--- src/rtl/rll27_stream_encoder_pkg.sv ---
// RLL(2,7) encoder shared definitions: FSM encodings, code table and the
// prefix-free source-word decoder used by the encoder top.
package rll27_pkg;

    localparam logic [1:0] ST_IDLE  = 2'd0;
    localparam logic [1:0] ST_SHIFT = 2'd1;
    localparam logic [1:0] ST_FLUSH = 2'd2;

    typedef enum logic [1:0] {
        IDLE  = ST_IDLE,
        SHIFT = ST_SHIFT,
        FLUSH = ST_FLUSH
    } state_t;

    // Code words left-aligned in 8 bits, MSB emitted first
    localparam logic [7:0] CW_10   = 8'b0100_0000;
    localparam logic [7:0] CW_11   = 8'b1000_0000;
    localparam logic [7:0] CW_000  = 8'b0001_0000;
    localparam logic [7:0] CW_010  = 8'b1001_0000;
    localparam logic [7:0] CW_011  = 8'b0010_0000;
    localparam logic [7:0] CW_0010 = 8'b0010_0100;
    localparam logic [7:0] CW_0011 = 8'b0000_1000;

    localparam logic [3:0] CL_2 = 4'd4;
    localparam logic [3:0] CL_3 = 4'd6;
    localparam logic [3:0] CL_4 = 4'd8;
    localparam logic [2:0] SL_2 = 3'd2;
    localparam logic [2:0] SL_3 = 3'd3;
    localparam logic [2:0] SL_4 = 3'd4;

    typedef struct packed {
        logic [2:0] src_len;
        logic [7:0] code;
        logic [3:0] code_len;
    } word_t;

    function automatic logic [2:0] rll27_req_len(input logic [3:0] head);
        if (head[3])                 return SL_2;
        else if (head[2:1] == 2'b01) return SL_4;
        else                         return SL_3;
    endfunction

    function automatic word_t rll27_decode(input logic [3:0] head);
        word_t w;
        if (head[3]) begin
            w = '{SL_2, (head[2] ? CW_11 : CW_10), CL_2};
        end else begin
            case (head[2:1])
                2'b00:   w = '{SL_3, CW_000, CL_3};
                2'b10:   w = '{SL_3, CW_010, CL_3};
                2'b11:   w = '{SL_3, CW_011, CL_3};
                default: w = '{SL_4, (head[0] ? CW_0011 : CW_0010), CL_4};
            endcase
        end
        return w;
    endfunction

endpackage

--- src/rtl/rll27_stream_encoder_if.sv ---
// Handshake bundle of the RLL(2,7) encoder: serial data in, code bits out.
interface rll27_stream_encoder_if #(
    parameter int OUT_W = 8
) ();
    logic             data_i;
    logic             data_valid_i;
    logic             data_ready_o;
    logic             flush_i;
    logic             code_o;
    logic             code_valid_o;
    logic             code_ready_i;
    logic [OUT_W-1:0] data_o;
    logic             busy_o;

    modport master (
        output data_i, data_valid_i, flush_i, code_ready_i,
        input  data_ready_o, code_o, code_valid_o, data_o, busy_o
    );

    modport slave (
        input  data_i, data_valid_i, flush_i, code_ready_i,
        output data_ready_o, code_o, code_valid_o, data_o, busy_o
    );
endinterface

--- src/rtl/rll27_stream_encoder_fifo.sv ---
// 1-bit wide FIFO with a 4-bit head peek window and a 0..4 bit pop per cycle.
module rll_bit_fifo #(
    parameter int DEPTH = 8
) (
    input  logic                     clk_i,
    input  logic                     arst_i,
    input  logic                     push_i,
    input  logic                     data_i,
    input  logic [2:0]               pop_len_i,
    output logic [3:0]               peek_o,
    output logic [$clog2(DEPTH):0]   count_o,
    output logic                     full_o
);
    localparam int AW = $clog2(DEPTH);

    logic [DEPTH-1:0] mem_q;
    logic [AW-1:0]    wr_ptr_q, rd_ptr_q;
    logic [AW:0]      count_q;

    always_comb begin
        peek_o = '0;
        for (int unsigned i = 0; i < 4; i++) begin
            peek_o[3-i] = mem_q[rd_ptr_q + AW'(i)];
        end
    end

    assign count_o = count_q;
    assign full_o  = (count_q == (AW+1)'(DEPTH));

    always_ff @(posedge clk_i) begin
        if (push_i) mem_q[wr_ptr_q] <= data_i;
    end

    always_ff @(posedge clk_i or negedge arst_i) begin
        if (!arst_i) begin
            wr_ptr_q <= '0;
            rd_ptr_q <= '0;
            count_q  <= '0;
        end else begin
            wr_ptr_q <= wr_ptr_q + AW'(push_i);
            rd_ptr_q <= rd_ptr_q + AW'(pop_len_i);
            count_q  <= count_q + (AW+1)'(push_i) - (AW+1)'(pop_len_i);
        end
    end
endmodule

--- src/rtl/rll27_stream_encoder.sv ---
// RLL(2,7) rate-1/2 stream encoder: bit FIFO, word parser, code serialiser.
// Define RLL27_NRZI_EN to NRZI-precode code_o and the data_o history.
module rll27_stream_encoder
    import rll27_pkg::*;
#(
    parameter int DEPTH = 8,
    parameter int OUT_W = 8
) (
    input  logic                  clk_i,
    input  logic                  arst_i,
    rll27_stream_encoder_if.slave bus
);
    localparam int CW = $clog2(DEPTH) + 1;

    state_t           state_q, state_d;
    logic [7:0]       sr_q, sr_d;
    logic [3:0]       bits_q, bits_d;
    logic             flush_q, flush_d;
    logic [OUT_W-1:0] hist_q, hist_d;

    logic [3:0]    peek, head;
    logic [CW-1:0] fifo_cnt, cnt_next;
    logic          fifo_full, data_ready, push, shifting, accept, last;
    logic          dec_ok, pad_ok, load, out_bit;
    logic [2:0]    pop_len;
    word_t         word;

    rll_bit_fifo #(.DEPTH(DEPTH)) u_fifo (
        .clk_i     (clk_i),
        .arst_i    (arst_i),
        .push_i    (push),
        .data_i    (bus.data_i),
        .pop_len_i (pop_len),
        .peek_o    (peek),
        .count_o   (fifo_cnt),
        .full_o    (fifo_full)
    );

`ifdef RLL27_NRZI_EN
    logic level_q;
    assign out_bit = level_q ^ sr_q[7];
    always_ff @(posedge clk_i or negedge arst_i) begin
        if (!arst_i)     level_q <= 1'b0;
        else if (accept) level_q <= out_bit;
    end
`else
    assign out_bit = sr_q[7];
`endif

    assign data_ready = arst_i && !fifo_full && !flush_q;
    assign push       = bus.data_valid_i && data_ready;
    assign shifting   = (state_q == SHIFT);
    assign accept     = shifting && bus.code_ready_i;
    assign last       = accept && (bits_q == 4'd1);

    always_comb begin
        // Bits beyond the FIFO count are zeroed so a flushed tail decodes as its padded word
        head = peek;
        if (fifo_cnt < CW'(4)) head[0] = 1'b0;
        if (fifo_cnt < CW'(3)) head[1] = 1'b0;
        if (fifo_cnt < CW'(2)) head[2] = 1'b0;
        dec_ok = (fifo_cnt != '0) && (fifo_cnt >= CW'(rll27_req_len(peek)));
        pad_ok = flush_q && (fifo_cnt != '0) && !dec_ok;
        word   = rll27_decode(head);
        load   = (!shifting || last) && (dec_ok || pad_ok);

        pop_len = 3'd0;
        if (load) pop_len = dec_ok ? word.src_len : 3'(fifo_cnt);
        cnt_next = fifo_cnt + CW'(push) - CW'(pop_len);

        sr_d   = sr_q;
        bits_d = bits_q;
        if (load) begin
            sr_d   = word.code;
            bits_d = word.code_len;
        end else if (accept) begin
            sr_d   = {sr_q[6:0], 1'b0};
            bits_d = bits_q - 4'd1;
        end

        flush_d = (flush_q || (bus.flush_i && ((fifo_cnt != '0) || push)))
                  && (cnt_next != '0);

        if (load || (shifting && !last)) state_d = SHIFT;
        else if (flush_d)                state_d = FLUSH;
        else                             state_d = IDLE;

        hist_d = accept ? {hist_q[OUT_W-2:0], out_bit} : hist_q;
    end

    always_ff @(posedge clk_i or negedge arst_i) begin
        if (!arst_i) begin
            state_q <= IDLE;
            sr_q    <= '0;
            bits_q  <= '0;
            flush_q <= 1'b0;
            hist_q  <= '0;
        end else begin
            state_q <= state_d;
            sr_q    <= sr_d;
            bits_q  <= bits_d;
            flush_q <= flush_d;
            hist_q  <= hist_d;
        end
    end

    assign bus.data_ready_o = data_ready;
    assign bus.code_o       = shifting && out_bit;
    assign bus.code_valid_o = shifting;
    assign bus.data_o       = hist_q;
    assign bus.busy_o       = (fifo_cnt != '0) || shifting || flush_q;
endmodule

--- src/flat_wrapper.sv ---
// flat-port wrapper written by rule: the top's interface ports become plain ports
module rll27_stream_encoder_flat import rll27_pkg::*;
#(
    parameter int DEPTH = 8,
    parameter int OUT_W = 8
)
  (clk_i, arst_i, bus_data_i, bus_data_valid_i, bus_flush_i, bus_code_ready_i, bus_data_ready_o, bus_code_o, bus_code_valid_o, bus_data_o, bus_busy_o);
  rll27_stream_encoder_if #(.OUT_W(OUT_W)) bus_i ();
  input  logic clk_i;
  input  logic arst_i;
  input wire logic [$bits(bus_i.data_i)-1:0] bus_data_i;
  input wire logic [$bits(bus_i.data_valid_i)-1:0] bus_data_valid_i;
  input wire logic [$bits(bus_i.flush_i)-1:0] bus_flush_i;
  input wire logic [$bits(bus_i.code_ready_i)-1:0] bus_code_ready_i;
  output wire logic [$bits(bus_i.data_ready_o)-1:0] bus_data_ready_o;
  output wire logic [$bits(bus_i.code_o)-1:0] bus_code_o;
  output wire logic [$bits(bus_i.code_valid_o)-1:0] bus_code_valid_o;
  output wire logic [$bits(bus_i.data_o)-1:0] bus_data_o;
  output wire logic [$bits(bus_i.busy_o)-1:0] bus_busy_o;
  assign bus_i.data_i = bus_data_i;
  assign bus_i.data_valid_i = bus_data_valid_i;
  assign bus_i.flush_i = bus_flush_i;
  assign bus_i.code_ready_i = bus_code_ready_i;
  assign bus_data_ready_o = bus_i.data_ready_o;
  assign bus_code_o = bus_i.code_o;
  assign bus_code_valid_o = bus_i.code_valid_o;
  assign bus_data_o = bus_i.data_o;
  assign bus_busy_o = bus_i.busy_o;
  rll27_stream_encoder #(.DEPTH(DEPTH), .OUT_W(OUT_W)) u_core (.clk_i(clk_i), .arst_i(arst_i), .bus(bus_i));
endmodule
--- config.mk ---
export PLATFORM = asap7
export DESIGN_NAME = rll27_stream_encoder_flat
export DESIGN_NICKNAME = d
export VERILOG_FILES = /design/src/rtl/rll27_stream_encoder_pkg.sv /design/src/rtl/rll27_stream_encoder_if.sv /design/src/rtl/rll27_stream_encoder_fifo.sv /design/src/rtl/rll27_stream_encoder.sv /design/src/flat_wrapper.sv
export SDC_FILE = /design/constraint.sdc
export NUM_CORES = 1
export LEC_CHECK = 0
export BUFFER_PORTS_ARGS = -buffer_cell BUFx2_ASAP7_75t_R
export CORE_MARGIN = 1
export CORE_UTILIZATION = 62
export CORNER = TC
export DETAILED_ROUTE_END_ITERATION = 6
export HOLD_SLACK_MARGIN = 2.0
export MAX_ROUTING_LAYER = M5
export PLACE_DENSITY = 0.79
export SYNTH_ARGS = -nofsm -noshare
export SYNTH_HDL_FRONTEND = slang
export SYNTH_SLANG_ARGS = --single-unit
export TNS_END_PERCENT = 10
--- constraint.sdc ---
# times in ps, capacitances in fF
create_clock -name clk_i -period 600 [get_ports clk_i]
set_input_delay 30 -clock clk_i [delete_from_list [all_inputs] [get_ports clk_i]]
set_output_delay 30 -clock clk_i [all_outputs]
set_load 5 [all_outputs]
--- asap7_excerpts/config.mk ---
# From asap7/config.mk (excerpt)
# The design's config.mk overrides what is set with ?=.
export DONT_USE_CELLS          = *x1p*_ASAP7* *xp*_ASAP7*
export DONT_USE_CELLS          += SDF* ICG*
export IO_PLACER_H             ?= M4
export IO_PLACER_V             ?= M5
export MIN_ROUTING_LAYER       ?= M2
export MIN_CLK_ROUTING_LAYER   ?= M4
export MAX_ROUTING_LAYER       ?= M7
--- asap7_excerpts/tech.lef ---
# From asap7/lef/asap7_tech_1x_201209.lef (excerpt)
LAYER M2
  TYPE ROUTING ;
  DIRECTION HORIZONTAL ;
  WIDTH 0.018 ;
  PITCH 0.045 0.036 ;
END M2
LAYER M3
  TYPE ROUTING ;
  DIRECTION VERTICAL ;
  PITCH 0.036 ;
  WIDTH 0.018 ;
END M3
LAYER M4
  TYPE ROUTING ;
  DIRECTION HORIZONTAL ;
  PITCH 0.048 ;
  WIDTH 0.024 ;
END M4
LAYER M5
  TYPE ROUTING ;
  DIRECTION VERTICAL ;
  PITCH 0.048 ;
  WIDTH 0.024 ;
END M5
LAYER M6
  TYPE ROUTING ;
  DIRECTION HORIZONTAL ;
  PITCH 0.064 ;
  WIDTH 0.032 ;
END M6
LAYER M7
  TYPE ROUTING ;
  DIRECTION VERTICAL ;
  PITCH 0.064 ;
  WIDTH 0.032 ;
  TYPE ROUTING ;
  DIRECTION VERTICAL ;
END M7
# From asap7/lef/asap7sc7p5t_28_R_1x_220121a.lef (excerpt)
SITE asap7sc7p5t
  CLASS CORE ;
  SIZE 0.054 BY 0.270 ;
END asap7sc7p5t
--- asap7_excerpts/setRC.tcl ---
# From asap7/setRC.tcl (excerpt)
# Resistance in kohm and capacitance in fF, per um of wire. Final timing uses extracted values instead.
set_layer_rc -layer M2 -resistance 4.62311E-02 -capacitance 1.84542E-01
set_layer_rc -layer M3 -resistance 3.63251E-02 -capacitance 1.53955E-01
set_layer_rc -layer M4 -resistance 2.03083E-02 -capacitance 1.89434E-01
set_layer_rc -layer M5 -resistance 1.93005E-02 -capacitance 1.71593E-01
set_layer_rc -layer M6 -resistance 1.18619E-02 -capacitance 1.76146E-01
set_layer_rc -layer M7 -resistance 1.25311E-02 -capacitance 1.47030E-01
set_wire_rc -signal -resistance 3.23151E-02 -capacitance 1.73323E-01
set_wire_rc -clock -resistance 5.13971E-02 -capacitance 1.44549E-01
--- asap7_excerpts/cells.lib ---
/* An excerpt, not the whole library; the values are those that the flow read. Cells: for some kinds
   of gate, the type with the most total area after synthesis of the first run. Some cells of the
   worst setup path after synthesis of the first run are included. Delay tables are given for some
   arcs of that path, cut to the rows and columns near its slews and loads. Where several tables fit
   an arc's edges, the slowest sets its delay; tables that set no delay on this path are left out.
   Units and nominal conditions, the same in each file, are given once. Everything else is left out.
   */
/* asap7/lib/NLDM/asap7sc7p5t_AO_RVT_TT_nldm_211120.lib.gz */
library (asap7sc7p5t_AO_RVT_TT_nldm_211120) {
  delay_model : table_lookup;
  capacitive_load_unit (1,ff);
  leakage_power_unit : "1pW";
  time_unit : "1ps";
  voltage_unit : "1V";
  nom_temperature : 25;
  nom_voltage : 0.7;
  operating_conditions (PVT_0P7V_25C) {
    process : 1;
    temperature : 25;
    voltage : 0.7;
  }
  lu_table_template (delay_template_7x7_x1) {
    variable_1 : input_net_transition;
    variable_2 : total_output_net_capacitance;
  }
  cell (AO21x1_ASAP7_75t_R) {
    area : 0.08748;
    leakage_power () {
      value : 121.333;
    }
    pin (Y) {
      direction : output;
      function : "(A1 * A2) + (B)";
      max_capacitance : 46.08;
    }
    pin (A1) {
      direction : input;
      capacitance : 0.556025;
    }
    pin (A2) {
      direction : input;
      capacitance : 0.57002;
    }
    pin (B) {
      direction : input;
      capacitance : 0.570737;
    }
  }
  cell (AO31x2_ASAP7_75t_R) {
    area : 0.23328;
    pin (Y) {
      direction : output;
      function : "(A1 * A2 * A3) + (B)";
      max_capacitance : 92.16;
      timing () {
        related_pin : "A3";
        timing_sense : positive_unate;
        timing_type : combinational;
        cell_rise (delay_template_7x7_x1) {
          index_1 ("10, 20, 40, 80");
          index_2 ("1.44, 2.88");
          values ( \
            "22.2535, 25.9296", \
            "24.01, 27.6689", \
            "26.8785, 30.5884", \
            "31.3191, 35.1343" \
          );
        }
      }
    }
    pin (A1) {
      direction : input;
      capacitance : 1.10756;
    }
    pin (A2) {
      direction : input;
      capacitance : 1.03094;
    }
    pin (A3) {
      direction : input;
      capacitance : 1.02065;
    }
    pin (B) {
      direction : input;
      capacitance : 0.911775;
    }
  }
}
/* asap7/lib/NLDM/asap7sc7p5t_INVBUF_RVT_TT_nldm_220122.lib.gz */
library (asap7sc7p5t_INVBUF_RVT_TT_nldm_211120) {
  lu_table_template (delay_template_7x7_x1) {
    variable_1 : input_net_transition;
    variable_2 : total_output_net_capacitance;
  }
  cell (BUFx2_ASAP7_75t_R) {
    area : 0.0729;
    pin (Y) {
      direction : output;
      function : "A";
      max_capacitance : 92.16;
      timing () {
        related_pin : "A";
        timing_sense : positive_unate;
        timing_type : combinational;
        cell_fall (delay_template_7x7_x1) {
          index_1 ("10, 20, 40");
          index_2 ("5.76, 11.52, 23.04");
          values ( \
            "28.4881, 38.1668, 57.0363", \
            "32.0155, 41.7962, 60.6564", \
            "38.7057, 48.4234, 67.1997" \
          );
        }
      }
    }
    pin (A) {
      direction : input;
      capacitance : 0.534279;
    }
  }
}
/* asap7/lib/NLDM/asap7sc7p5t_OA_RVT_TT_nldm_211120.lib.gz */
library (asap7sc7p5t_OA_RVT_TT_nldm_211120) {
  lu_table_template (delay_template_7x7_x1) {
    variable_1 : input_net_transition;
    variable_2 : total_output_net_capacitance;
  }
  cell (OAI21x1_ASAP7_75t_R) {
    area : 0.11664;
    pin (Y) {
      direction : output;
      function : "(!A1 * !A2) + (!B)";
      max_capacitance : 46.08;
      timing () {
        related_pin : "A2";
        timing_sense : negative_unate;
        timing_type : combinational;
        cell_fall (delay_template_7x7_x1) {
          index_1 ("5, 10, 20");
          index_2 ("0.72, 1.44, 2.88");
          values ( \
            "7.93771, 10.0274, 14.1564", \
            "9.15038, 11.2579, 15.4091", \
            "11.1191, 13.4981, 17.8524" \
          );
        }
      }
    }
    pin (A1) {
      direction : input;
      capacitance : 1.1124;
    }
    pin (A2) {
      direction : input;
      capacitance : 0.952497;
    }
    pin (B) {
      direction : input;
      capacitance : 1.25069;
    }
  }
}
/* asap7/lib/NLDM/asap7sc7p5t_SEQ_RVT_TT_nldm_220123.lib */
library (asap7sc7p5t_SEQ_RVT_TT_nldm_220123) {
  lu_table_template (delay_template_7x7) {
    variable_1 : input_net_transition;
    variable_2 : total_output_net_capacitance;
  }
  cell (DFFASRHQNx1_ASAP7_75t_R) {
    area : 0.37908;
    leakage_power () {
      value : 288.555;
    }
    pin (QN) {
      direction : output;
      function : "IQN";
      max_capacitance : 46.08;
      timing () {
        related_pin : "CLK";
        timing_sense : non_unate;
        timing_type : rising_edge;
        cell_fall (delay_template_7x7) {
          index_1 ("5, 10");
          index_2 ("0.72, 1.44");
          values ( \
            "52.3163, 58.133", \
            "54.0278, 59.8579" \
          );
        }
      }
    }
    pin (CLK) {
      direction : input;
      capacitance : 0.462899;
    }
    pin (D) {
      direction : input;
      capacitance : 0.561679;
    }
    pin (RESETN) {
      direction : input;
      capacitance : 0.73979;
    }
    pin (SETN) {
      direction : input;
      capacitance : 1.07945;
    }
    ff (IQN,IQNN) {
      clear : "!SETN";
      clocked_on : "CLK";
      next_state : "!D";
      preset : "!RESETN";
    }
  }
}
/* asap7/lib/NLDM/asap7sc7p5t_SIMPLE_RVT_TT_nldm_211120.lib.gz */
library (asap7sc7p5t_SIMPLE_RVT_TT_nldm_211120) {
  lu_table_template (delay_template_7x7_x1) {
    variable_1 : input_net_transition;
    variable_2 : total_output_net_capacitance;
  }
  cell (AND3x2_ASAP7_75t_R) {
    area : 0.10206;
    pin (Y) {
      direction : output;
      function : "(A * B * C)";
      max_capacitance : 92.16;
      timing () {
        related_pin : "A";
        timing_sense : positive_unate;
        timing_type : combinational;
        cell_fall (delay_template_7x7_x1) {
          index_1 ("10, 20");
          index_2 ("1.44, 2.88");
          values ( \
            "18.1642, 21.0915", \
            "21.6895, 24.5853" \
          );
        }
      }
    }
    pin (A) {
      direction : input;
      capacitance : 0.590458;
    }
    pin (B) {
      direction : input;
      capacitance : 0.550805;
    }
    pin (C) {
      direction : input;
      capacitance : 0.584114;
    }
  }
  cell (FAx1_ASAP7_75t_R) {
    area : 0.20412;
    pin (CON) {
      direction : output;
      function : "(!A * !B) + (!A * !CI) + (!B * !CI)";
      max_capacitance : 46.08;
    }
    pin (SN) {
      direction : output;
      function : "(A * B * !CI) + (A * !B * CI) + (!A * B * CI) + (!A * !B * !CI)";
      max_capacitance : 46.08;
      timing () {
        related_pin : "CI";
        timing_sense : positive_unate;
        timing_type : combinational;
        when : "(!A * B)";
        cell_fall (delay_template_7x7_x1) {
          index_1 ("10, 20, 40");
          index_2 ("1.44, 2.88");
          values ( \
            "51.8179, 79.0035", \
            "54.6979, 82.2491", \
            "60.9557, 88.4718" \
          );
        }
      }
    }
    pin (A) {
      direction : input;
      capacitance : 1.82696;
    }
    pin (B) {
      direction : input;
      capacitance : 1.99671;
    }
    pin (CI) {
      direction : input;
      capacitance : 1.49446;
    }
  }
  cell (NAND2x1_ASAP7_75t_R) {
    area : 0.08748;
    leakage_power () {
      value : 91.2355;
    }
    pin (Y) {
      direction : output;
      function : "(!A) + (!B)";
      max_capacitance : 46.08;
    }
    pin (A) {
      direction : input;
      capacitance : 0.990183;
    }
    pin (B) {
      direction : input;
      capacitance : 0.990331;
    }
  }
  cell (OR4x1_ASAP7_75t_R) {
    area : 0.10206;
    pin (Y) {
      direction : output;
      function : "(A) + (B) + (C) + (D)";
      max_capacitance : 46.08;
      timing () {
        related_pin : "A";
        timing_sense : positive_unate;
        timing_type : combinational;
        cell_fall (delay_template_7x7_x1) {
          index_1 ("10, 20, 40");
          index_2 ("0.72, 1.44");
          values ( \
            "32.5444, 36.6141", \
            "34.8746, 38.9533", \
            "40.6072, 44.657" \
          );
        }
      }
    }
    pin (A) {
      direction : input;
      capacitance : 0.596175;
    }
    pin (B) {
      direction : input;
      capacitance : 0.551855;
    }
    pin (C) {
      direction : input;
      capacitance : 0.547777;
    }
    pin (D) {
      direction : input;
      capacitance : 0.567232;
    }
  }
}
==> Word-level counts from Yosys, hierarchy flattened <==
Index checks and enable logic that the tools add are counted.
{ "totals": {"romBits": 0, "word_cells": 91, "mem_count": 0, "in_bits": 6, "out_inout_bits": 12, "latchBits": 0, "ram_bits": 0, "ff_bits": 41} }
{ "op_classes": {"eq_ne": 6, "bitwise": 0, "add_sub_neg": 8, "n_mul": 0, "n_div": 0, "reduce_logical": 30, "shift": 0, "muxes": 28, "n_lt_le_gt_ge": 10} }
{ "ops": {"columns": ["operator", "count"], "rows": [
  ["one-hot mux 15 bit (3 select lines)", 1],
  ["two-way mux 8 bit", 3],
  ["less-than comparator 3 x 4 -> 1 bit (second input constant)", 5],
  ["two-way mux 15 bit", 1],
  ["logical AND 1 bit", 14],
  ["binary-select mux 1 bit (select 3 bit)", 4],
  ["two-way mux 3 bit", 4],
  ["bitwise mux 8 bit", 1],
  ["less-than comparator 4 x 2 -> 1 bit (second input constant)", 2],
  ["two-way mux 1 bit", 8],
  ["two-way mux 4 bit", 2],
  ["nonzero test 4 bit", 2],
  ["logical OR 1 bit", 7],
  ["adder 3 x 2 -> 3 bit (second input constant)", 2],
  ["two-way mux 6 bit", 1],
  ["logical NOT 1 bit", 5],
  ["adder 4 x 1 -> 4 bit", 1],
  ["equality test 2 x 1 -> 1 bit (second input constant)", 2],
  ["equality test 2 bit (second input constant)", 2],
  ["equality test 4 x 1 -> 1 bit (second input constant)", 1],
  ["equality test 4 bit (second input constant)", 1],
  [">= comparator 4 x 3 -> 1 bit", 1],
  ["less-than comparator 4 x 3 -> 1 bit (second input constant)", 1],
  ["two-way mux 2 bit", 2],
  ["9 further kinds", 9]
]} }

==> Depth between registers and ports, before layout <==
Gate-level depths: netlist of the first run.
{ "depth": {"ltp_word": 18, "mapped_depth": 16, "mapped_depth_nobuf": 14} }

==> Modules after synthesis <==
From an unflattened synthesis of the first run, not the netlist that was laid out.
{ "unflattened": {"cells_unflattened": 300, "area_unflattened_um2": 39.439} }
{ "modules_own_cells": {"columns": ["mod", "cells_each", "seq_area_each_um2", "area_per_inst_um2", "instances"], "rows": [
  ["rll27_stream_encoder", 158, 7.961, 21.185, 1],
  ["rll_bit_fifo", 142, 6.124, 18.254, 1]
]} }

==> Worst setup path before layout of the first run <==
Ideal clock, no wire load.
{ "synth_path": {"path_kind": "register -> register", "startpoint": "register u_core.u_fifo.rd_ptr_q[2]", "endpoint": "register u_core.flush_q", "n_path_buf": 2, "slack_ps": 86.4, "period_less_slack_ps": 513.6, "required_time_ps": 592.3, "setup_ps": 7.7, "path_stages_with_launch": 14, "arrival_time_ps": 505.9, "cell_sequence": "DFFASRHQNx1 -> BUFx2 -> OR4x1 -> OA211x2 -> NAND3x1 -> AO31x2 -> BUFx3 -> AO22x1 -> AND2x2 -> OAI21x1 -> FAx1 -> AO211x2 -> OR5x1 -> AND3x2"} }
{ "synth_between": {"elab_chain_len": 16, "elab_cells_between_ends": 29, "classes_between": "add/sub: 3; order compare: 1; eq/ne: 3; mux: 14; reduce/logical: 8"} }
{ "synth_rtl": {"columns": ["item", "line_no", "text"], "rows": [
  ["start, declared", "rll27_stream_encoder_fifo.sv:17", "logic [AW-1:0] wr_ptr_q, rd_ptr_q;"],
  ["start signal, assigned", "rll27_stream_encoder_fifo.sv:41", "rd_ptr_q <= rd_ptr_q + AW'(pop_len_i);"],
  ["adder 3 x 2 -> 3 bit / adder 3 x 1 -> 3 bit (equally long branches)", "rll27_stream_encoder_fifo.sv:23", "peek_o[3-i] = mem_q[rd_ptr_q + AW'(i)];"],
  ["binary-select mux 1 bit (select 3 bit)", "rll27_stream_encoder_fifo.sv:23", null],
  ["two-way mux 1 bit (implied by the code)", "rll27_stream_encoder_fifo.sv:23", null],
  ["equality test 2 x 1 -> 1 bit", "rll27_stream_encoder_pkg.sv:39", "else if (head[2:1] == 2'b01) return SL_4;"],
  ["two-way mux 3 bit", "rll27_stream_encoder_pkg.sv:39", null],
  ["two-way mux 3 bit", "rll27_stream_encoder_pkg.sv:38", "if (head[3]) return SL_2;"],
  [">= comparator 4 x 3 -> 1 bit", "rll27_stream_encoder.sv:62", "dec_ok = (fifo_cnt != '0) && (fifo_cnt >= CW'(rll27_req_len(peek)));"],
  ["logical AND 1 bit", "rll27_stream_encoder.sv:62", null],
  ["(+2 left out)", null, null],
  ["logical OR 1 bit", "rll27_stream_encoder.sv:65", "load = (!shifting || last) && (dec_ok || pad_ok);"],
  ["logical AND 1 bit", "rll27_stream_encoder.sv:65", null],
  ["two-way mux 3 bit *", "rll27_stream_encoder.sv:68", "if (load) pop_len = dec_ok ? word.src_len : 3'(fifo_cnt);"],
  ["subtractor 4 x 3 -> 4 bit *", "rll27_stream_encoder.sv:69", "cnt_next = fifo_cnt + CW'(push) - CW'(pop_len);"],
  ["via u_core.cnt_next[1]", "rll27_stream_encoder.sv:22", "logic [CW-1:0] fifo_cnt, cnt_next;"],
  ["nonzero test 4 bit *", "rll27_stream_encoder.sv:82", "&& (cnt_next != '0);"],
  ["logical AND 1 bit *", "rll27_stream_encoder.sv:82", null],
  ["via u_core.flush_d", "rll27_stream_encoder.sv:18", "logic flush_q, flush_d;"],
  ["end signal, assigned", "rll27_stream_encoder.sv:102", "flush_q <= flush_d;"],
  ["end, declared", "rll27_stream_encoder.sv:18", null]
]} }
Mark *: on every way through the listed nets, which the timed path passes. The rest lies on a longest branch. The select of a mux whose other input is x is not followed.
A chain may end at the register's enable or synchronous reset.

==> Worst setup path in the final report of the first run <==
{ "layout_path": {"startpoint": "register u_core.u_fifo.rd_ptr_q[0]", "endpoint": "register u_core.state_q[1]"} }
{ "layout_between": {"elab_chain_len": 18, "elab_cells_between_ends": 32, "classes_between": "add/sub: 3; order compare: 1; eq/ne: 3; mux: 16; reduce/logical: 9"} }
{ "layout_rtl": {"columns": ["item", "line_no", "text"], "rows": [
  ["adder 3 x 2 -> 3 bit / adder 3 x 1 -> 3 bit (equally long branches)", "rll27_stream_encoder_fifo.sv:23", null],
  ["binary-select mux 1 bit (select 3 bit)", "rll27_stream_encoder_fifo.sv:23", null],
  ["two-way mux 1 bit (implied by the code)", "rll27_stream_encoder_fifo.sv:23", null],
  ["equality test 2 x 1 -> 1 bit", "rll27_stream_encoder_pkg.sv:39", null],
  ["two-way mux 3 bit", "rll27_stream_encoder_pkg.sv:39", null],
  ["two-way mux 3 bit", "rll27_stream_encoder_pkg.sv:38", null],
  [">= comparator 4 x 3 -> 1 bit", "rll27_stream_encoder.sv:62", null],
  ["logical AND 1 bit", "rll27_stream_encoder.sv:62", null],
  ["(+4 left out)", null, null],
  ["two-way mux 3 bit *", "rll27_stream_encoder.sv:68", null],
  ["subtractor 4 x 3 -> 4 bit *", "rll27_stream_encoder.sv:69", null],
  ["via u_core.cnt_next[1]", "rll27_stream_encoder.sv:22", null],
  ["nonzero test 4 bit *", "rll27_stream_encoder.sv:82", null],
  ["logical AND 1 bit *", "rll27_stream_encoder.sv:82", null],
  ["two-way mux 2 bit *", "rll27_stream_encoder.sv:85", "else if (flush_d) state_d = FLUSH;"],
  ["two-way mux 2 bit *", "rll27_stream_encoder.sv:84", "if (load || (shifting && !last)) state_d = SHIFT;"],
  ["via u_core.state_d[1]", "rll27_stream_encoder.sv:15", "state_t state_q, state_d;"],
  ["end signal, assigned", "rll27_stream_encoder.sv:99", "state_q <= state_d;"],
  ["end, declared", "rll27_stream_encoder.sv:15", null]
]} }
Marked as above.

==> The excerpt's cells in the synthesized netlist of the first run <==
{ "synth_cells_by_type": {"columns": ["lib_cell", "count", "total_area_um2"], "rows": [
  ["DFFASRHQNx1", 31, 11.751],
  ["AO21x1", 32, 2.799],
  ["NAND2x1", 27, 2.362],
  ["BUFx2", 13, 0.948],
  ["OR4x1", 9, 0.919],
  ["AO31x2", 2, 0.467],
  ["FAx1", 2, 0.408],
  ["OAI21x1", 3, 0.350],
  ["AND3x2", 2, 0.204],
  ["types not in the excerpt (33)", 219, 24.276],
  ["all cells", 340, 44.484]
]} }

==> Worst setup path after synthesis of the first run, arc by arc <==
Ideal clock, no wire load.
{ "synth_path_start": {"path_kind": "register -> register", "launch_clk_at_ps": 0.0} }
{ "synth_path_arcs": {"columns": ["lib_cell", "pins", "edges", "input_slew_ps", "load_fF", "cell_delay_ps", "t_out_ps"], "rows": [
  ["DFFASRHQNx1", "CLK to QN", "rise to fall", 0.0, 1.15, 54.1, 54.1],
  ["BUFx2", "A to Y", "fall to fall", 25.2, 6.83, 35.6, 89.7],
  ["OR4x1", "A to Y", "fall to fall", 27.3, 0.40, 35.1, 124.8],
  ["OA211x2", "C to Y", "fall to fall", 11.8, 4.94, 47.9, 172.8],
  ["NAND3x1", "C to Y", "fall to rise", 27.2, 1.02, 23.5, 196.2],
  ["AO31x2", "A3 to Y", "rise to rise", 24.8, 1.90, 25.9, 222.1],
  ["BUFx3", "A to Y", "rise to rise", 15.3, 8.05, 28.6, 250.7],
  ["AO22x1", "A2 to Y", "rise to rise", 27.6, 4.24, 43.9, 294.6],
  ["AND2x2", "B to Y", "rise to rise", 42.3, 0.95, 28.3, 322.9],
  ["OAI21x1", "A2 to Y", "rise to fall", 10.8, 1.49, 11.6, 334.5],
  ["FAx1", "CI to SN", "fall to fall", 23.2, 2.20, 70.2, 404.7],
  ["AO211x2", "B to Y", "fall to fall", 58.3, 0.51, 32.2, 437.0],
  ["OR5x1", "E to Y", "fall to fall", 8.7, 1.18, 49.1, 486.1],
  ["AND3x2", "A to Y", "fall to fall", 19.7, 0.56, 19.8, 505.9]
]} }
{ "synth_capture": {"arrival_time_ps": 505.9, "required_time_ps": 592.3, "slack_ps": 86.4} }

==> metrics.txt, run 1 <==
class of the worst hold path in2async; Placer Congestion 0.566; DR vias 3264; Max Used Layer M5; slowest CP cell FAx1; pwr/cell area 11100 nW/um2; pre-CTS setup slack 22.3 ps; sequential share of the synthesized area 0.317; pin count of the biggest net entering global routing 32; post-detailed-route wirelength per cell 1.87 um; Synth Instances 340; root buffer cell BUFx2; final hold violations 0; CP delay by family, top compound AO/OA/AOI/OAI gates; Buffers on Ports 17; Leak 37.1 nW; # clock sinks 39; first-pass GRT wire length approximately 1400 um; worst-case clock buffer depth 2; CP cell instances BUFx3 -> INVx3 -> AOI21x1 -> AO22x1 -> OR3x1 -> OA33x2 -> AO32x1 -> AO21x1 -> FAx1 -> AO211x2 -> OR5x1 -> AND3x2; Startpoint Class register; Die H 10.5 um; critical-path maximum fanout 20; Relative slew margins 0.639; # DRC 0; WL M3 438 um; Crit Path Category reg2reg; post_cts resized 0; post-layout net count between 300 and 400; DR iter-0 viols 104; depth of the CTS H-tree 2; CTS tree built; die width 10.5 um; number of warnings issued by yosys 1; area grow syn2layout 10.3%; Tot Pwr 546 uW; Crit path buffers/inverters 2; sw frac 0.460; CP Capture Type register; max-cap violations 0; sequential fraction of design power 0.265; fin crit period around 570 ps; Inserted Diodes 0; DRT M2 WL 313 um; status finished, final reports clean; Fin Clk Skew 7.07 ps; vias in the first global route 2916; unrepaired setup endpoints after global routing false; IO Count 18; # rows 31; Avg Cell Area, Syn 0.131 um2; Initial Util 0.631; Slew Viols, Final 0; detailed placement HPWL 644 um; Switch Pwr 251 uW; setup TNS 0 ps; DRT antenna net count 0; Num CTS Buffers 5; setup violators final 0; most common cell after layout, fill and taps aside INVx1; fin crit share 0.947; M4 routed WL 71 um; Yosys cell types 42; fraction of layout cells with a size suffix above 1 0.301; f_max around 1800 MHz; Comb power frac 0.635; CP peak stage delay ~77 ps; Setup crit start u_core.u_fifo.rd_ptr_q[0]$_DFF_PN0_; actual slew at the worst max-slew pin about 120 ps; worst ir drop on vdd 2.76 mV; vias per inst 7.29; CP required 654 ps; worst setup margin 31.7 ps; Worst Path Arrival 622 ps; Die ar. 110 um2; internal power 295 uW; final wirelength 837 um; Clock power frac 0.100; Initial DRT Pass Iterations 4; cell area after synthesis 44.5 um2; launch point of the worst reg-to-reg path u_core.u_fifo.rd_ptr_q[0]$_DFF_PN0_; core box area 70.5 um2; Overflow after GRT 0; worst-skew pair later-pin latency 57 ps; Worst-path clk slew around 37 ps; most frequent cells in the layout INVx1 (35), AO21x1 (32), DFFASRHQNx1 (31), TIEHIx1 (31), NAND2x1 (27); Synth Register Bits 39; gr usage total 0.122
==> power by group through the flow <==
stage / combinational, mW / sequential [mW] / clock [mW]
6_report: 0.347 / 0.145 / 0.0546
5_1_grt: 0.359 / 0.147 / 0.0570
4_1_cts: 0.337 / 0.148 / 0.0546
3_5_place_dp: 0.335 / 0.151 / 0
3_3_place_gp: 0.331 / 0.150 / 0
2_1_floorplan: 0.316 / 0.139 / 0
==> cells in the mapped netlist <==
| cell type | n | area [um2] |
|---|---|---|
| AND2x2 | 19 | 1.66 |
| AND3x1 | 18 | 1.57 |
| AND3x2 | 2 | 0.204 |
| AND4x1 | 11 | 1.12 |
| AND5x1 | 1 | 0.117 |
| AO211x2 | 6 | 1.40 |
| AO21x1 | 32 | 2.80 |
| AO221x1 | 2 | 0.292 |
| AO22x1 | 4 | 0.525 |
| AO31x2 | 2 | 0.467 |
| AO32x1 | 1 | 0.117 |
| AOI211x1 | 2 | 0.350 |
| AOI21x1 | 13 | 1.52 |
| AOI221x1 | 2 | 0.408 |
| AOI22x1 | 3 | 0.437 |
| BUFx2 | 13 | 0.948 |
| BUFx3 | 3 | 0.262 |
| BUFx4f | 1 | 0.117 |
| BUFx6f | 2 | 0.292 |
| DFFASRHQNx1 | 31 | 11.8 |
| DFFHQNx1 | 8 | 2.33 |
| FAx1 | 2 | 0.408 |
| INVx1 | 35 | 1.53 |
| INVx3 | 1 | 0.0729 |
| INVx6 | 1 | 0.117 |
| NAND2x1 | 27 | 2.36 |
| NAND3x1 | 8 | 1.28 |
| NAND3x2 | 1 | 0.292 |
| NOR2x1 | 8 | 0.700 |
| NOR3x1 | 2 | 0.321 |
| OA211x2 | 10 | 1.17 |
| OA21x2 | 23 | 2.35 |
| OA33x2 | 2 | 0.292 |
| OAI21x1 | 3 | 0.350 |
| OAI22x1 | 3 | 0.437 |
| OR2x2 | 6 | 0.525 |
| OR3x1 | 12 | 1.05 |
| OR4x1 | 9 | 0.919 |
| OR5x1 | 1 | 0.117 |
| TIEHIx1 | 1 | 0.0437 |
| XNOR2x1 | 1 | 0.175 |
| XNOR2x2 | 8 | 1.28 |
==> state kept, by name (all words and copies together) (netlist names), 2 cells and up <==
name and flops:
u_core.bits_q 4, u_core.bus.data_o 8, u_core.sr_q 6, u_core.state_q 2, u_core.u_fifo.count_o 4, u_core.u_fifo.mem_q 8
u_core.u_fifo.rd_ptr_q 3, u_core.u_fifo.wr_ptr_q 3
==> layout make-up <==
type                    instances  area, um2
multi-input cells             244       27.0
fillers                       383       21.4
flip-flops and latches         39       14.1
repair buffers                 27       2.13
well taps                      62       1.81
inverters                      37       1.72
tie cells                      31       1.36
clock buffers                   7      0.875
clock inverters                 1     0.0729
==> final timing paths <==
path                                                    end  slack (ps)  cells after the start
min in group clk_i         u_core.bus.data_o[0]$_DFFE_PN0P_          16                      3
max in group asynchronous       u_core.state_q[1]$_DFF_PN0_         553                      3
setup / recovery                u_core.state_q[1]$_DFF_PN0_          32                     12
hold reg to reg                  u_core.sr_q[4]$_DFFE_PN0P_          56                      1
hold / removal                   u_core.sr_q[5]$_DFFE_PN0P_          14                      3
setup reg to reg                u_core.state_q[1]$_DFF_PN0_          32                     12
==> metrics by stage <==
step	cell area, um2	std cells	hold slack (ps)	utilization
floorplan	45.8	370	8.84	-
global placement	47.7	435	57.2	0.676
detailed placement	47.7	435	58.1	0.676
CTS	48.8	446	15.7	0.693
global route	49.1	448	15.2	0.696
finish	49.1	448	14.0	0.696
==> worst register-to-register path, stage delays in order (launching register included) <==
cell	delay, ps
DFFASRHQNx1	62
BUFx3	39
INVx3	30
AOI21x1	22
AO22x1	41
OR3x1	33
OA33x2	60
AO32x1	61
AO21x1	38
FAx1	77
AO211x2	36
OR5x1	50
AND3x2	21
==> kinds of logic after synthesis <==
| group | share of synthesized area |
|---|---|
| fa+ha+maj | 0.00918 |
| compound gates | 0.290 |
| buf+inv | 0.0751 |
| simple gates | 0.275 |
| flops | 0.317 |
| other cells | 0.000983 |
| xor+xnor | 0.0328 |
==> what timing repair did <==
action                     CTS  global route
hold buffers                 3             0
hold endpoints to repair    15             0
setup endpoints to repair    0             2
setup buffers                0             2
==> routing by layer <==
layer  global-route usage  up-vias
M4                 0.0213       12
M2                  0.212     1809
M3                  0.202      185
M7                      -        -
M1                      -     1258
M5                 0.0172        0
M6                      -        0
No activity file was read; power rests on OpenSTA's default activity.
==> inputs of run 2 (changes only) <==
Settings changed: CORE_UTILIZATION 62 to 56, GPL_ROUTABILITY_DRIVEN from default to 1, PLACE_DENSITY 0.79 to 0.75.
Clock period 600 ps to 490 ps, I/O delays scaled along.
==> run 2 against run 1 <==
The run now ends with negative setup slack unresolved. Clock-buffer cell count fell by 1. Hold slack got worse by 9.9 ps. Register-to-register slack worse by 34 ps. Via count is 1.7% higher. Design area up 4.2%. Combinational power rose by 37%. Sequential cell count stayed put. Largest cell class unchanged. Largest power group unchanged.
==> metrics.txt, run 2 (synthesis results as in run 1) <==
Initial DRT Pass Iterations 4; DRT antenna net count 0; final hold violations 0; root buffer cell BUFx2; # rows 32; status complete, but fails checks; worst-case clock buffer depth 2; class of the worst hold path in2async; CP peak stage delay 69 ps; pwr/cell area approximately 14000 nW/um2; critical-path maximum fanout 6; unrepaired setup endpoints after global routing true; CP cell instances INVx1 -> OR4x1 -> OA211x2 -> AND3x1 -> OA33x2 -> AO32x1 -> AO21x1 -> FAx1 -> INVx1 -> AO21x1 -> AND3x1 -> OR5x1 -> AND3x2; pre-CTS setup slack -28.5 ps; most common cell after layout, fill and taps aside INVx1; setup TNS -5.08 ps; internal power 382 uW; Overflow after GRT 0; Relative slew margins 0.648; violated checks negative setup slack; # DRC 0; Register Area around 14 um2; Placed Area 49.7 um2; hold slack 4.12 ps; fin crit period 493 ps; Die H 10.9 um; die width 10.9 um; area grow syn2layout 15.0%; Crit path buffers/inverters 2; setup violators final 2; pin count of the biggest net entering global routing 32; worst-skew pair later-pin latency 54 ps; max-cap violations 0; Switch Pwr 314 uW; Leak 40.4 nW; Initial Util 0.581; Worst Path Arrival around 550 ps; FILL cells around 430; final wirelength between 800 and 900 um; Inserted Diodes 0; sw frac 0.452; detailed placement HPWL between 600 and 700 um; sequential fraction of design power 0.245; DR iter-0 viols 128; Worst-path clk slew 38 ps; Die ar. 119 um2; Multi-input gate area between 20 and 30 um2; Buffers on Ports 17; post-layout net count 418; CP required approximately 540 ps; gr usage total 0.111; Comb power frac 0.685; core box area 76.5 um2; Placer Congestion 0.578; actual slew at the worst max-slew pin 113 ps; f_max 2030 MHz; Startpoint Class register; fraction of layout cells with a size suffix above 1 0.350; IO Count 18; worst setup margin -2.76 ps; Num CTS Buffers 5; depth of the CTS H-tree 2; CTS tree built; DR vias 3320; vias per inst between 6 and 7; worst ir drop on vdd about 3.5 mV; slowest CP cell DFFASRHQNx1; Slew Viols, Final 0; # clock sinks 39; Clock power frac 0.069; Fin Clk Skew 4.72 ps; CP Capture Type register; CP delay by family, top compound AO/OA/AOI/OAI gates; post-detailed-route wirelength per cell 1.73 um; Tot Pwr 696 uW; first-pass GRT wire length around 1400 um; vias in the first global route 3052; Crit Path Category reg2reg; fin crit share 1.01; most frequent cells in the layout INVx1 (35), AO21x1 (32), DFFASRHQNx1 (31), TIEHIx1 (31), BUFx3 (29); post-route cell area slightly above 50 um2
[run 2: per-layer routing]
metal | global-route usage | vias up | wire length [um] | part of all wire
M1 | - | 1307 | - | -
M2 | 0.207 | 1822 | 320 | 0.39
M3 | 0.174 | 175 | 420 | 0.51
M4 | 0.0157 | 16 | 66 | 0.080
M5 | 0.0181 | 0 | 15 | 0.018
M6 | - | 0 | 0 | 0
M7 | - | - | 0 | 0
[run 2: area by class of cell]
type / count / area share
Clock inverter: 2 / 0.00285
Tap cell: 64 / 0.0365
Inverter: 37 / 0.0339
Clock buffer: 6 / 0.00912
Sequential cell: 39 / 0.275
Timing Repair Buffer: 52 / 0.0867
Tie cell: 31 / 0.0265
Multi-Input combinational cell: 244 / 0.529
[run 2: worst paths after layout]
check                                                           end  cells past startpoint  slack (ps)                                 from
min in group clk_i                 u_core.bus.data_o[0]$_DFFE_PN0P_                      3          12                     bus_code_ready_i
max in group asynchronous       u_core.u_fifo.rd_ptr_q[0]$_DFF_PN0_                      3         450                               arst_i
worst max-delay path                       u_core.flush_q$_DFF_PN0_                     13          -3  u_core.u_fifo.rd_ptr_q[2]$_DFF_PN0_
worst min-delay path             u_core.u_fifo.count_o[3]$_DFF_PN0_                      3           4                               arst_i
worst min register to register           u_core.sr_q[4]$_DFFE_PN0P_                      1          56           u_core.sr_q[4]$_DFFE_PN0P_
worst max register to register             u_core.flush_q$_DFF_PN0_                     13          -3  u_core.u_fifo.rd_ptr_q[2]$_DFF_PN0_
[run 2: stage by stage]
step	std cells	utilization
after floorplan	370	-
after global placement	457	0.649
after detailed placement	457	0.649
after CTS	471	0.663
after global routing	475	0.668
final	475	0.668
[run 2: power groups by stage]
stage / registers [mW] / clock network (mW) / logic [mW]
final: 0.171 / 0.0482 / 0.477
after global routing: 0.173 / 0.0517 / 0.496
after CTS: 0.171 / 0.0486 / 0.465
after detailed placement: 0.177 / 0 / 0.453
after global placement: 0.176 / 0 / 0.450
after floorplan: 0.171 / 0 / 0.391
[run 2: tightest hold or removal path, stage by stage]
cell and delay (ps):
BUFx2 13, BUFx2 17, BUFx3 45
[run 2: what timing repair did]
item,4_1_cts,5_1_grt
setup endpoints to repair,2,2
pin swaps,1,4
gates resized for setup,0,3
endpoints found under the hold margin,38,0
hold buffers,3,0
setup buffers,3,4
==> inputs of run 3 (changes only) <==
Settings changed: CORE_MARGIN 1 to 1.5.
==> run 3 against run 2 <==
The run still ends with negative setup slack unresolved. Register-to-register slack hardly changed. Final cell count increased by 1.1%. Worst setup slack worse by 1.3 ps. Sequential power about the same. Combinational power grew 2%. Global-route usage fell by 1.3 points. Hold slack improved by 2.9 ps. Sequential share of layout area is 0.25 points lower. Largest cell class unchanged. Highest routed layer unchanged.
==> metrics.txt, run 3 (synthesis results as in run 1) <==
CP delay by family, top compound AO/OA/AOI/OAI gates; pin count of the biggest net entering global routing 32; root buffer cell BUFx2; Worst Path Arrival 549 ps; Overflow after GRT 0; DRT antenna net count 0; Startpoint Class register; Worst R2R Setup Slack -4 ps; vias in the first global route 3066; f_max 2020 MHz; Buffers on Ports 17; fin crit period 494 ps; Leak between 40 and 50 nW; cells on worst reg2reg path 13; worst ir drop on vdd 3.22 mV; Crit Path Category reg2reg; final wirelength 856 um; IO Count 18; CP Capture Type register; critical-path maximum fanout 6; Die ar. 142 um2; gr usage total 0.0986; Initial Util 0.581; Placer Congestion 0.565; # DRC 0; Worst-path clk slew 39 ps; core box area ~77 um2; Num CTS Buffers 5; most frequent cells in the layout INVx1 (34), BUFx3 (34), AO21x1 (32), DFFASRHQNx1 (31), TIEHIx1 (31); worst-skew pair later-pin latency 56 ps; Slew Viols, Final 0; post-detailed-route wirelength per cell 1.78 um; area grow syn2layout 16.0%; post-layout net count 423; CP required 545 ps; Layout Utilization 0.675; max-cap violations 0; setup violators final 2; DR iter-0 viols 140; status complete, but fails checks; depth of the CTS H-tree 2; detailed placement HPWL 665 um; launch point of the worst reg-to-reg path u_core.u_fifo.rd_ptr_q[0]$_DFF_PN0_; Inserted Diodes 0; violated checks negative setup slack; Initial DRT Pass Iterations 3; die width 11.9 um; # clock sinks 39; Tot Pwr 703 uW; vias per inst 6.95; M4 routed WL a little under 80 um; CP cell instances BUFx3 -> OR4x1 -> OA211x2 -> AND3x1 -> OA33x2 -> AO32x1 -> AO21x1 -> FAx1 -> INVx1 -> AO21x1 -> AND3x1 -> OR5x1 -> AND3x2; fin crit share 1.01; DR vias approximately 3300; first-pass GRT wire length around 1400 um; CTS tree built; actual slew at the worst max-slew pin 115 ps; class of the worst hold path in2async; final hold violations 0; critical register-to-register path endpoint u_core.flush_q$_DFF_PN0_; WL M3 426 um; worst setup margin -4.11 ps; Fin Clk Skew 5.08 ps; hold slack 7.02 ps; Stages on worst setup path 13; post-route cell area 51.6 um2; fraction of layout cells with a size suffix above 1 0.363; CP peak stage delay 72 ps; Placed Area 50.0 um2; # rows 32; Die H about 12 um; pwr/cell area 13600 nW/um2; Crit path buffers/inverters 2; unrepaired setup endpoints after global routing true; DRT M2 WL between 300 and 400 um; slowest CP cell DFFASRHQNx1; worst-case clock buffer depth 2; Relative slew margins 0.641; setup TNS -8.04 ps
## run 3: cell count changes in the layout (fill, tap and decap cells not counted)
| cell | before | now |
|---|---|---|
| INVx2 | 0 | 1 |
| AO22x1 | 1 | 0 |
| AO22x2 | 3 | 4 |
| BUFx3 | 29 | 34 |
| INVx1 | 35 | 34 |
## run 3: how the worst max path moves through the flow
stage,slack (ps),endpoint,start
floorplan,-5,u_core.flush_q$_DFF_PN0_,u_core.u_fifo.rd_ptr_q[1]$_DFF_PN0_
global placement,-18,u_core.flush_q$_DFF_PN0_,u_core.u_fifo.rd_ptr_q[1]$_DFF_PN0_
detailed placement,-27,u_core.flush_q$_DFF_PN0_,u_core.u_fifo.rd_ptr_q[1]$_DFF_PN0_
CTS,-3,u_core.flush_q$_DFF_PN0_,u_core.u_fifo.rd_ptr_q[0]$_DFF_PN0_
global route,-16,u_core.flush_q$_DFF_PN0_,u_core.u_fifo.rd_ptr_q[0]$_DFF_PN0_
finish,-4,u_core.flush_q$_DFF_PN0_,u_core.u_fifo.rd_ptr_q[0]$_DFF_PN0_
## run 3: metrics by stage
stage                     instances  setup slack, ps
after floorplan                 370            -4.97
after global placement          462            -18.3
after detailed placement        462            -27.3
after CTS                       479            -2.60
after global routing            480            -16.2
final                           480            -4.11
## run 3: final cells by class
type	instances	area (um2)
multi-input combinational	244	27.1
fill	412	24.9
sequential	39	14.1
timing repair buffer	57	4.87
tap	64	1.87
inverter	37	1.75
tie	31	1.36
clock buffer	6	0.467
clock inverter	2	0.146
## run 3: repair_timing
| item | 4_1_cts | 5_1_grt |
|---|---|---|
| hold buffers | 3 | 0 |
| endpoints found under the setup margin | 2 | 2 |
| endpoints found under the hold margin | 38 | 0 |
| setup buffers | 6 | 1 |
| pin swaps | 6 | 8 |
| gates resized for setup | 3 | 4 |
## run 3: power breakdown
part / internal (mW) / switching [mW] / total, mW
registers: 0.140 / 0.0293 / 0.169
clock network: 0.0157 / 0.0333 / 0.0490
logic: 0.230 / 0.254 / 0.485
total: 0.386 / 0.317 / 0.703
## run 3: per-layer routing
layer / up-vias / GRT usage / share of wire
M7: - / - / 0
M6: 0 / - / 0
M5: 0 / 0.0169 / 0.021
M4: 13 / 0.0176 / 0.092
M3: 168 / 0.154 / 0.50
M2: 1840 / 0.179 / 0.39
M1: 1317 / - / -
## run 3: worst register-to-register path: stages, from the launching register on
cell and delay, ps:
DFFASRHQNx1 72, BUFx3 30, OR4x1 38, OA211x2 50, AND3x1 24, OA33x2 43
AO32x1 39, AO21x1 30, FAx1 36, INVx1 19, AO21x1 29, AND3x1 19
OR5x1 45, AND3x2 21
